--- config.mk ---
export PLATFORM = asap7
export DESIGN_NAME = tdm_demux64
export DESIGN_NICKNAME = d
export VERILOG_FILES = /design/src/rtl/tdm_demux64.sv
export SDC_FILE = /design/constraint.sdc
export NUM_CORES = 1
export LEC_CHECK = 0
export BUFFER_PORTS_ARGS = -buffer_cell BUFx2_ASAP7_75t_R
export CAP_MARGIN = 25
export CORE_AREA = 1.5 1.5 22.6 16.5
export CORNER = BC
export CTS_CLUSTER_DIAMETER = 25
export DETAILED_ROUTE_END_ITERATION = 10
export DIE_AREA = 0 0 24.1 18
export SLEW_MARGIN = 30
export SYNTH_ARGS = -nofsm -noshare
export SYNTH_HDL_FRONTEND = slang
export SYNTH_SLANG_ARGS = --single-unit
--- constraint.sdc ---
# times in ps, capacitances in fF
create_clock -name clk -period 440 [get_ports clk]
set_input_delay 66 -clock clk [delete_from_list [all_inputs] [get_ports clk]]
set_output_delay 66 -clock clk [all_outputs]
set_load 10 [all_outputs]
--- src/rtl/tdm_demux64.sv ---
// tdm_demux64: 1-to-64 serial demultiplexer with two ways to load the outputs.
// In IDLE, a manual write strobe drives one selected output bit.
// An automatic capture frame collects 64 qualified serial bits into a shadow
// register and then transfers all 64 bits to the outputs in a single step.
// Every output is registered.
module tdm_demux64 #(
    parameter bit CLR_ON_START = 1'b1
) (
    input  logic        clk,
    input  logic        rst_n,
    input  logic        din,
    input  logic [5:0]  sel,
    input  logic        wr_en,
    input  logic        start,
    input  logic        din_valid,
    input  logic        abort,
    output logic [63:0] out,
    output logic        busy,
    output logic        done,
    output logic [5:0]  slot,
    output logic [7:0]  frame_cnt
);

    typedef enum logic [1:0] {
        ST_IDLE    = 2'd0,
        ST_CAPTURE = 2'd1,
        ST_DONE    = 2'd2
    } state_e;

    state_e      state_q, state_d;
    logic [63:0] out_q, out_d;
    logic [63:0] shadow_q, shadow_d;
    logic [5:0]  slot_q, slot_d;
    logic [7:0]  frame_cnt_q, frame_cnt_d;
    logic        done_q, done_d;
    logic        busy_q, busy_d;

    // State register: reset returns the FSM to IDLE without waiting for a clock.
    always_ff @(posedge clk or negedge rst_n) begin
        if (!rst_n) begin
            state_q <= ST_IDLE;
        end else begin
            state_q <= state_d;
        end
    end

    // Next-state logic. In CAPTURE, abort takes priority over a valid sample.
    // DONE always lasts exactly one cycle.
    always_comb begin
        state_d = state_q;
        case (state_q)
            ST_IDLE: begin
                if (start) begin
                    state_d = ST_CAPTURE;
                end else begin
                    state_d = ST_IDLE;
                end
            end
            ST_CAPTURE: begin
                if (abort) begin
                    state_d = ST_IDLE;
                end else if (din_valid && (slot_q == 6'd63)) begin
                    state_d = ST_DONE;
                end else begin
                    state_d = ST_CAPTURE;
                end
            end
            ST_DONE: begin
                state_d = ST_IDLE;
            end
            default: begin
                state_d = ST_IDLE;
            end
        endcase
    end

    // Output and datapath next values. The final sample is merged into the
    // outputs on the same edge that enters DONE, so the new outputs, done and
    // the incremented frame count are all visible during the DONE cycle.
    always_comb begin
        out_d       = out_q;
        shadow_d    = shadow_q;
        slot_d      = slot_q;
        frame_cnt_d = frame_cnt_q;
        done_d      = 1'b0;
        busy_d      = (state_d != ST_IDLE);
        case (state_q)
            ST_IDLE: begin
                if (start) begin
                    // Start wins over a simultaneous manual write.
                    slot_d = 6'd0;
                    if (CLR_ON_START) begin
                        shadow_d = 64'd0;
                    end else begin
                        shadow_d = shadow_q;
                    end
                end else if (wr_en) begin
                    out_d[sel] = din;
                end else begin
                    out_d = out_q;
                end
            end
            ST_CAPTURE: begin
                if (abort) begin
                    // The partial frame is dropped; the outputs are left unchanged.
                    slot_d = 6'd0;
                end else if (din_valid) begin
                    shadow_d[slot_q] = din;
                    slot_d           = slot_q + 6'd1;
                    if (slot_q == 6'd63) begin
                        out_d       = shadow_d;
                        done_d      = 1'b1;
                        frame_cnt_d = frame_cnt_q + 8'd1;
                    end else begin
                        out_d = out_q;
                    end
                end else begin
                    slot_d = slot_q;
                end
            end
            ST_DONE: begin
                // Hold for one cycle; abort, start and wr_en are ignored here.
                slot_d = slot_q;
            end
            default: begin
                slot_d = 6'd0;
            end
        endcase
    end

    // Datapath registers: reset clears all visible state asynchronously.
    always_ff @(posedge clk or negedge rst_n) begin
        if (!rst_n) begin
            out_q       <= 64'd0;
            shadow_q    <= 64'd0;
            slot_q      <= 6'd0;
            frame_cnt_q <= 8'd0;
            done_q      <= 1'b0;
            busy_q      <= 1'b0;
        end else begin
            out_q       <= out_d;
            shadow_q    <= shadow_d;
            slot_q      <= slot_d;
            frame_cnt_q <= frame_cnt_d;
            done_q      <= done_d;
            busy_q      <= busy_d;
        end
    end

    assign out       = out_q;
    assign busy      = busy_q;
    assign done      = done_q;
    assign slot      = slot_q;
    assign frame_cnt = frame_cnt_q;

endmodule

# Word level (Yosys, flattened, before mapping)
# Index checks and enable logic that the tools add are counted.
dict set report totals {
  register_bits 146
  out_inout_bits 80
  word_cells 63
  inputBits 13
}
dict set report classes {
  add_sub_neg 2
  muxes 28
  n_reduce_logical 10
  magnitude_cmp 4
  eq_ne 10
  bitwise_logic 2
}
# operator n
set op_table {}
lappend op_table {{$mux W64} 8}
lappend op_table {{$pmux W64 S2} 2}
lappend op_table {{$bwmux W64} 2}
lappend op_table {{$mux W6} 3}
lappend op_table {{$pmux W6 S3} 1}
lappend op_table {{$lt A6 B7 Y1 const B} 2}
lappend op_table {{$demux W1 S6} 2}
lappend op_table {{$ge A6 B1 Y1 const B} 2}
lappend op_table {{$ne A2 B2 Y1 const B} 6}
lappend op_table {{$add A8 B1 Y8 const B} 1}
lappend op_table {{$reduce_and A4 Y1} 2}
lappend op_table {{$mux W1} 7}
lappend op_table {{$add A6 B1 Y6 const B} 1}
lappend op_table {{$eq A6 B6 Y1 const B} 1}
lappend op_table {{$reduce_and A6 Y1} 1}
lappend op_table {{$mux W2} 2}
lappend op_table {{$pmux W2 S2} 1}
lappend op_table {{$reduce_bool A2 Y1} 2}
lappend op_table {{$logic_and A1 B1 Y1} 3}
lappend op_table {{$ne A3 B3 Y1 const B} 1}
lappend op_table {{$reduce_and A3 Y1} 1}
lappend op_table {{$eq A2 B1 Y1 const B} 1}
lappend op_table {{$eq A2 B2 Y1 const B} 1}
lappend op_table {{$logic_not A2 Y1} 1}
lappend op_table {{$not A1 Y1} 2}

# Depth between registers and ports, before layout
# Gate-level depths: netlist of the first run.
dict set report depth {
  ltp_word 9
  mapped_depth 8
  mapped_depth_nobuf 5
}

# Worst setup path after synthesis of the first run
# Ideal clock, no wire load.
dict set report synth_path {
  kind {input to register}
  startpoint {input port sel[3]}
  endpoint {register out_q[39], in the netlist out[39]}
  t_required_ps 424.8
  n_path_buf 2
  cell_stages 7
  setup_ps 15.2
  arrival_time_ps 202.4
  slack_ps 222.4
  cell_sequence {BUFx2 -> NOR2x1 -> OA211x2 -> BUFx2 -> AO21x1 -> OA211x2 -> AOI21x1}
}
dict set report synth_between {
  elab_chain_cells 8
  word_cells_on_any_way 9
  classes_between {order compare: 2; mux: 6; reduce/logical: 1}
}
# element line_no
set synth_rtl {}
lappend synth_rtl {{start, declared} 12} ;# input logic [5:0] sel,
lappend synth_rtl {{$lt A6 B7 Y1 (implied by the code) / $ge A6 B1 Y1 (equally long branches)} 98} ;# out_d[sel] = din;
lappend synth_rtl {{$logic_and A1 B1 Y1 (implied by the code)} 98}
lappend synth_rtl {{$mux W1 (implied by the code)} 98}
lappend synth_rtl {{$demux W1 S6 *} 98}
lappend synth_rtl {{$bwmux W64 *} 98}
lappend synth_rtl {{$mux W64 *} 97} ;# end else if (wr_en) begin
lappend synth_rtl {{$mux W64 *} 89} ;# if (start) begin
lappend synth_rtl {{$pmux W64 S2 *} 87} ;# case (state_q)
lappend synth_rtl {{end signal, assigned} 141} ;# out_q <= out_d;
lappend synth_rtl {{end, declared} 31} ;# logic [63:0] out_q, out_d;
# Mark *: on every way between the ends. The rest lies on a longest branch, timed or not. The select of a mux whose other input is x is not followed.
# A chain may end at the register's enable or synchronous reset.

==> results of run 1 <==
## layout make-up
type,count,area [sq um]
Clock inverter,8,0.642
Clock buffer,23,4.37
Inverter,102,4.52
Multi-Input combinational cell,712,72.6
Fill cell,1733,158
Sequential cell,144,54.6
Tap cell,110,3.21
Timing Repair Buffer,105,8.09
Tie cell,144,6.30
## through the flow
step | power (uW) | utilization (%)
final | 1460 | 49.3
after global routing | 1500 | 49.3
after CTS | 1460 | 49.3
after detailed placement | 971 | 47.7
after global placement | 968 | 47.7
after floorplan | 871 | -
## power groups by stage
stage	registers, uW	logic (uW)	clock network (uW)
after global placement	421	546	0
after detailed placement	422	549	0
final	415	549	492
after CTS	415	549	495
after global routing	417	568	510
after floorplan	403	468	0
## cells in the mapped netlist
cell type	n	area share [%]
AND4x1	10	0.74
NOR2x1	20	1.3
BUFx3	14	0.89
BUFx2	59	3.1
INVx4	1	0.063
AOI211x1	2	0.25
NOR3x2	2	0.42
OA211x2	79	6.7
AO31x2	1	0.17
XNOR2x1	2	0.25
OAI21x1	58	4.9
INVx2	1	0.042
INVx1	100	3.2
AND2x2	14	0.89
NAND2x2	1	0.11
OR3x1	57	3.6
BUFx4f	2	0.17
OA21x2	17	1.3
NAND3x1	1	0.12
TIEHIx1	1	0.032
BUFx6f	4	0.42
OR5x1	8	0.68
AND2x4	1	0.11
OR2x2	55	3.5
NAND2x1	20	1.3
AO21x1	179	11
AO211x2	1	0.17
OR4x1	5	0.37
AND3x1	38	2.4
XNOR2x2	5	0.58
AO32x1	2	0.17
DFFASRHQNx1	144	40
AOI21x1	134	11
## layer usage
| metal | wire length [um] | share of wire, % |
|---|---|---|
| M7 | 0 | 0 |
| M5 | 114 | 2.8 |
| M4 | 506 | 12 |
| M2 | 1560 | 38 |
| M6 | 0 | 0 |
| M3 | 1870 | 46 |
## cells by family (layout without fill, tap and decap cells)
kind of cell | after synthesis | in the layout | synth area share (%)
buffers and inverters | 181 | 238 | 7.87
flip-flops | 144 | 144 | 39.5
AO/OA/AOI/OAI | 473 | 473 | 36.3
other | 1 | 144 | 0.0317
XOR/XNOR | 7 | 7 | 0.834
AND/OR/NAND/NOR | 232 | 232 | 15.5
## state kept, by name (all words and copies together) (netlist names)
| register | flops |
|---|---|
| busy | 1 |
| done | 1 |
| frame_cnt | 8 |
| out | 64 |
| shadow_q | 63 |
| slot | 6 |
| state_q | 1 |
## worst min-delay path by stage
stage / from / endpoint / slack (ps) / depth (start not counted)
final: rst_n / frame_cnt[0]$_DFFE_PN0P_ / 8 / 1
after global routing: rst_n / frame_cnt[0]$_DFFE_PN0P_ / 9 / 1
after CTS: rst_n / frame_cnt[0]$_DFFE_PN0P_ / 13 / 1
after detailed placement: frame_cnt[7]$_DFFE_PN0P_ / frame_cnt[7]$_DFFE_PN0P_ / 42 / 2
after global placement: frame_cnt[7]$_DFFE_PN0P_ / frame_cnt[7]$_DFFE_PN0P_ / 42 / 2
after floorplan: shadow_q[11]$_DFFE_PN0P_ / shadow_q[11]$_DFFE_PN0P_ / 46 / 2
==> impl_metrics.json, run 1 <==
{
  "initial_core_util_pct": 44.1,
  "crit_chain": "INVx1, OR4x1, OA21x2, BUFx6f, OAI21x1",
  "vias": 11300,
  "clockPowerShare_pct": 33.8,
  "postRouteAntennaNets": 0,
  "boundaryPins": 93,
  "num_rows": 55,
  "dp_slack_ps": 126,
  "crit_arrival_ps": 385,
  "ys_seq_area_share_pct": 39.5,
  "yosys_warnings": 1,
  "rsz0062_at_grt": "false",
  "finClkSkew_ps": 4.72,
  "clk_pin_slew_ps": 13,
  "busiest_layer": "M2",
  "finalWirelength_um": 4050,
  "cp_top_family": "buffers and inverters",
  "use_m3_pct": 21.1,
  "final_common_cell": "AO21x1",
  "worstSetupPathType": "register to register",
  "crit_cells": 5,
  "place_hpwl_um": 2780,
  "setup-tns-final_ps": 0,
  "finalHoldViolations": 0,
  "grt_usage_pct": 11.1,
  "reg2reg_from": "done$_DFF_PN0_",
  "dieWidth_um": 24.1,
  "fin_nets": 1239,
  "clockRootBuffer": "BUFx4",
  "synth.cell_area_sq_um": 138,
  "clkLatencyLatePin_ps": 65,
  "power_frac_comb_pct": 37.7,
  "placed_cell_area_sq_um": 149,
  "final_cells": 1348,
  "grt_max_degree": 71,
  "finalCritPeriodShare_pct": 76.6,
  "max_cap_violations": 0,
  "use_m2_pct": 27.0,
  "fin_hold_ws_ps": 8.25,
  "syn-instance-count": 1038,
  "cts_setup_buffers": 0,
  "ys_types": 33,
  "gr-total-overflow": 0,
  "finalSetupViolCount": 0,
  "fp.coreArea_sq_um": 313,
  "endpoint_kind": "register",
  "grt_pass1_vias": 9333,
  "p_int_uw": 802,
  "syn_avg_cell_area_sq_um": 0.133,
  "drv_slew": 0,
  "syn2layout_area_growth_pct": 11.8,
  "fin_area_sq_um": 154,
  "grt_pass1_wl_um": 5860,
  "ir_drop_mv": 5.38,
  "antenna_cells": 0,
  "yosys_register_bits": 144,
  "die-area_sq_um": 434,
  "viasPerCell": 8.36,
  "final_cell_mix": "179 x AO21x1, 144 x DFFASRHQNx1, 144 x TIEHIx1",
  "die_h_um": 18,
  "first_pass_iters": 4,
  "slew_headroom_pct": 35.9,
  "crit_path_end": "shadow_q[52]$_DFFE_PN0P_",
  "rr_worst_depth": 5,
  "worstPathMaxFanout": 28,
  "cts_sinks": 144,
  "numCtsBuffers": 17,
  "holdBufCountCts": 0,
  "seq_power_share_pct": 28.5,
  "grt_util_m4_pct": 3.89,
  "drt-initial-drc-count": 323,
  "hp-class": "primary input to async pin",
  "cts_tree": "built",
  "dp_cells": 1317,
  "swShare_pct": 44.9,
  "htreeDepth": 4,
  "p_per_area_nw_per_um2": 9440,
  "rr_endpoint": "shadow_q[52]$_DFFE_PN0P_",
  "worst_pin_slew_ps": 205,
  "fmax_mhz": 2970,
  "cp-start-kind": "register",
  "layout_min_cycle_time_ps": 337,
  "p_sw_uw": 654,
  "worst_ep_required_time_ps": 488,
  "setup.worst_path.start": "done$_DFF_PN0_",
  "critPathMaxStageDelay_ps": 75,
  "cts.repair.resized": 0,
  "p_leak_uw": 0.0806,
  "status": "complete, no violations",
  "clockBufferDepth": 2,
  "rrSetupSlack_ps": 103,
  "crit_buf_inv": 2,
  "gp_congestion": 0.588,
  "layout_setup_ws_ps": 103,
  "crit_path_top_delay_cell": "DFFASRHQNx1",
  "io_buffer_count": 92,
  "drc": 0,
  "final_layout_size_suffix_gt1_share_pct": 25.4,
  "post_drt_wl_per_cell_um": 3.01
}
(Power assumes the default switching activity.)
==> run 2, diff against run 1 <==
- ABC_AREA: unset -> 1
- CORE_AREA: 1.5 1.5 22.6 16.5 -> 1.5 1.5 24.1 17.6
- DIE_AREA: 0 0 24.1 18 -> 0 0 25.6 19.1
- clock period: 440 -> 350 ps (I/O delays scaled with it)
==> impl_metrics.json, run 2 <==
{
  "post_drt_wl_per_cell_um": 2.53,
  "ir_drop_mv": 6.01,
  "viasPerCell": 7.47,
  "rsz0062_at_grt": "false",
  "cts_tree": "built",
  "p_per_area_nw_per_um2": 19800,
  "fin_nets": 1528,
  "worstHoldStart": "din_valid",
  "final_common_cell": "AOI21x1",
  "vias": 12300,
  "syn-instance-count": 1316,
  "worstSetupPathType": "register to register",
  "finalCritPeriodShare_pct": 80.7,
  "crit_arrival_ps": 328,
  "async_flop_share_pct": 100,
  "grt_util_m4_pct": 3.24,
  "worstPathMaxFanout": 42,
  "rrSetupSlack_ps": 68,
  "ys_top_cells_by_area": "DFFASRHQNx1 35%, AOI21x1 14%, OAI21x1 10%",
  "p_leak_uw": 0.0882,
  "initial_core_util_pct": 44.2,
  "cts.repair.resized": 0,
  "holdBufCountCts": 0,
  "die_h_um": 19.1,
  "worst_pin_slew_ps": 170,
  "clk_pin_slew_ps": 11,
  "hp-class": "primary input to register",
  "regArea_sq_um": 55.0,
  "status": "complete, no violations",
  "finalHoldViolations": 0,
  "yosysTopAreaCell": "DFFASRHQNx1",
  "drc": 0,
  "final_cell_mix": "195 x AOI21x1, 192 x INVx1, 176 x NAND2x1",
  "finClkSkew_ps": 8.42,
  "yosysMostFrequentCell": "AOI21x1",
  "die-area_sq_um": 489,
  "gp_congestion": 0.566,
  "utilization_pct": 49.8,
  "synth_simple_gate_area_share_pct": 24.5,
  "gr-total-overflow": 0,
  "ys_types": 23,
  "hold-path-cell-count": 3,
  "synth_xor_area_share_pct": 0.605,
  "cp-start-kind": "register",
  "cts_setup_buffers": 0,
  "reg2reg_from": "done$_DFF_PN0_",
  "yosysTopAreaCellShare_pct": 34.6,
  "yosys_register_bits": 145,
  "grt_usage_pct": 10.4,
  "syn_avg_cell_area_sq_um": 0.121,
  "finalWirelength_um": 4150,
  "grt_pass1_vias": 11000,
  "setup-tns-final_ps": 0,
  "htreeDepth": 4,
  "synth_fa_ha_area_share_pct": 0,
  "drv_slew": 0,
  "postRouteAntennaNets": 0,
  "worst_ep_required_time_ps": 396,
  "rr_endpoint": "out[3]$_DFFE_PN0P_",
  "yosys-top-cells-count": "195 x AOI21x1, 194 x INVx1, 176 x NAND2x1, 145 x DFFASRHQNx1, 136 x OAI21x1",
  "synth_comb_area_leader": "compound AO/OA/AOI/OAI gates",
  "slew_headroom_pct": 46.7,
  "clkLatencyLatePin_ps": 63,
  "drt-initial-drc-count": 207,
  "use_m2_pct": 25.4,
  "finalSetupViolCount": 0,
  "busiest_layer": "M2",
  "endpoint_kind": "register",
  "yosys_most_used_dff": "DFFASRHQNx1",
  "clockRootBuffer": "BUFx8",
  "boundaryPins": 93,
  "syn2layout_area_growth_pct": 12.6,
  "layout_min_cycle_time_ps": 282,
  "grt_max_degree": 71,
  "cts_sinks": 145,
  "hold_end": "state_q[0]$_DFF_PN0_",
  "dieWidth_um": 25.6,
  "final_layout_size_suffix_gt1_share_pct": 13.4,
  "multi_input_area_sq_um": 88.8,
  "final_cells": 1645,
  "use_m3_pct": 20.4,
  "numCtsBuffers": 17,
  "place_hpwl_um": 2750,
  "antenna_cells": 0,
  "synth-compound-area-share_pct": 30.8,
  "fp.coreArea_sq_um": 360,
  "num_rows": 59,
  "synth.cell_area_sq_um": 159,
  "clockBufferDepth": 2,
  "rr_worst_depth": 8,
  "max_cap_violations": 0,
  "ys_seq_area_share_pct": 34.6,
  "yosys_warnings": 1,
  "io_buffer_count": 92,
  "fmax_mhz": 3540,
  "n_fill_cell": 1980,
  "dp_cells": 1614,
  "first_pass_iters": 4,
  "grt_pass1_wl_um": 6300
}
run 2: cell families after synthesis:
| logic type | after synthesis |
|---|---|
| flip-flops | 145 |
| AND/OR/NAND/NOR | 432 |
| XOR/XNOR | 6 |
| other | 1 |
| buffers and inverters | 285 |
| AO/OA/AOI/OAI | 447 |
run 2: worst max path at each step:
stage | startpoint | end | slack (ps) | cells after the start
after floorplan | done$_DFF_PN0_ | shadow_q[38]$_DFFE_PN0P_ | 120 | 9
after global placement | slot[2]$_DFFE_PN0P_ | out[11]$_DFFE_PN0P_ | 78 | 9
after CTS | slot[2]$_DFFE_PN0P_ | out[21]$_DFFE_PN0P_ | 73 | 9
after global routing | done$_DFF_PN0_ | shadow_q[26]$_DFFE_PN0P_ | 57 | 9
after detailed placement | slot[2]$_DFFE_PN0P_ | out[13]$_DFFE_PN0P_ | 75 | 9
final | done$_DFF_PN0_ | out[3]$_DFFE_PN0P_ | 68 | 8
run 2: power by group:
part | total, uW | internal, uW | leakage, uW | switching (uW)
logic | 1780 | 507 | 0.0652 | 1280
registers | 928 | 839 | 0.0162 | 89.6
clock network | 837 | 533 | 0.00681 | 304
total | 3550 | 1880 | 0.0882 | 1670
run 2: metal layers:
layer  vias to the layer above  wire length (um)
M7                           -                 0
M1                        4505                 -
M4                          78               433
M3                         747              2000
M5                           0                78
M6                           0                 0
M2                        6962              1640
run 2: layout make-up:
| type | count | share of cell area, % |
|---|---|---|
| inverters | 207 | 5.19 |
| tie cells | 145 | 3.54 |
| multi-input cells | 885 | 49.6 |
| flip-flops and latches | 145 | 30.7 |
| clock buffers | 23 | 3.59 |
| clock inverters | 8 | 0.334 |
| repair buffers | 114 | 5.12 |
| well taps | 118 | 1.92 |
run 2: stage by stage:
| step | worst slack (ps) | hold slack, ps | area [sq um] | total power, uW |
|---|---|---|---|---|
| floorplan | 120 | 35.6 | 165 | 2420 |
| global placement | 78.3 | 39.6 | 172 | 2710 |
| detailed placement | 75.4 | 39.9 | 172 | 2720 |
| CTS | 72.7 | 12.6 | 179 | 3560 |
| global route | 57.2 | 8.02 | 179 | 3660 |
| finish | 67.5 | 11.5 | 179 | 3550 |
run 2: worst max-delay path: stages, from the launching register on:
cell,delay [ps]
DFFASRHQNx1,45
INVx2,14
NOR2x2,29
BUFx3,35
NOR2x1,17
BUFx3,36
AND3x1,31
AOI21x1,9
OAI21x1,10
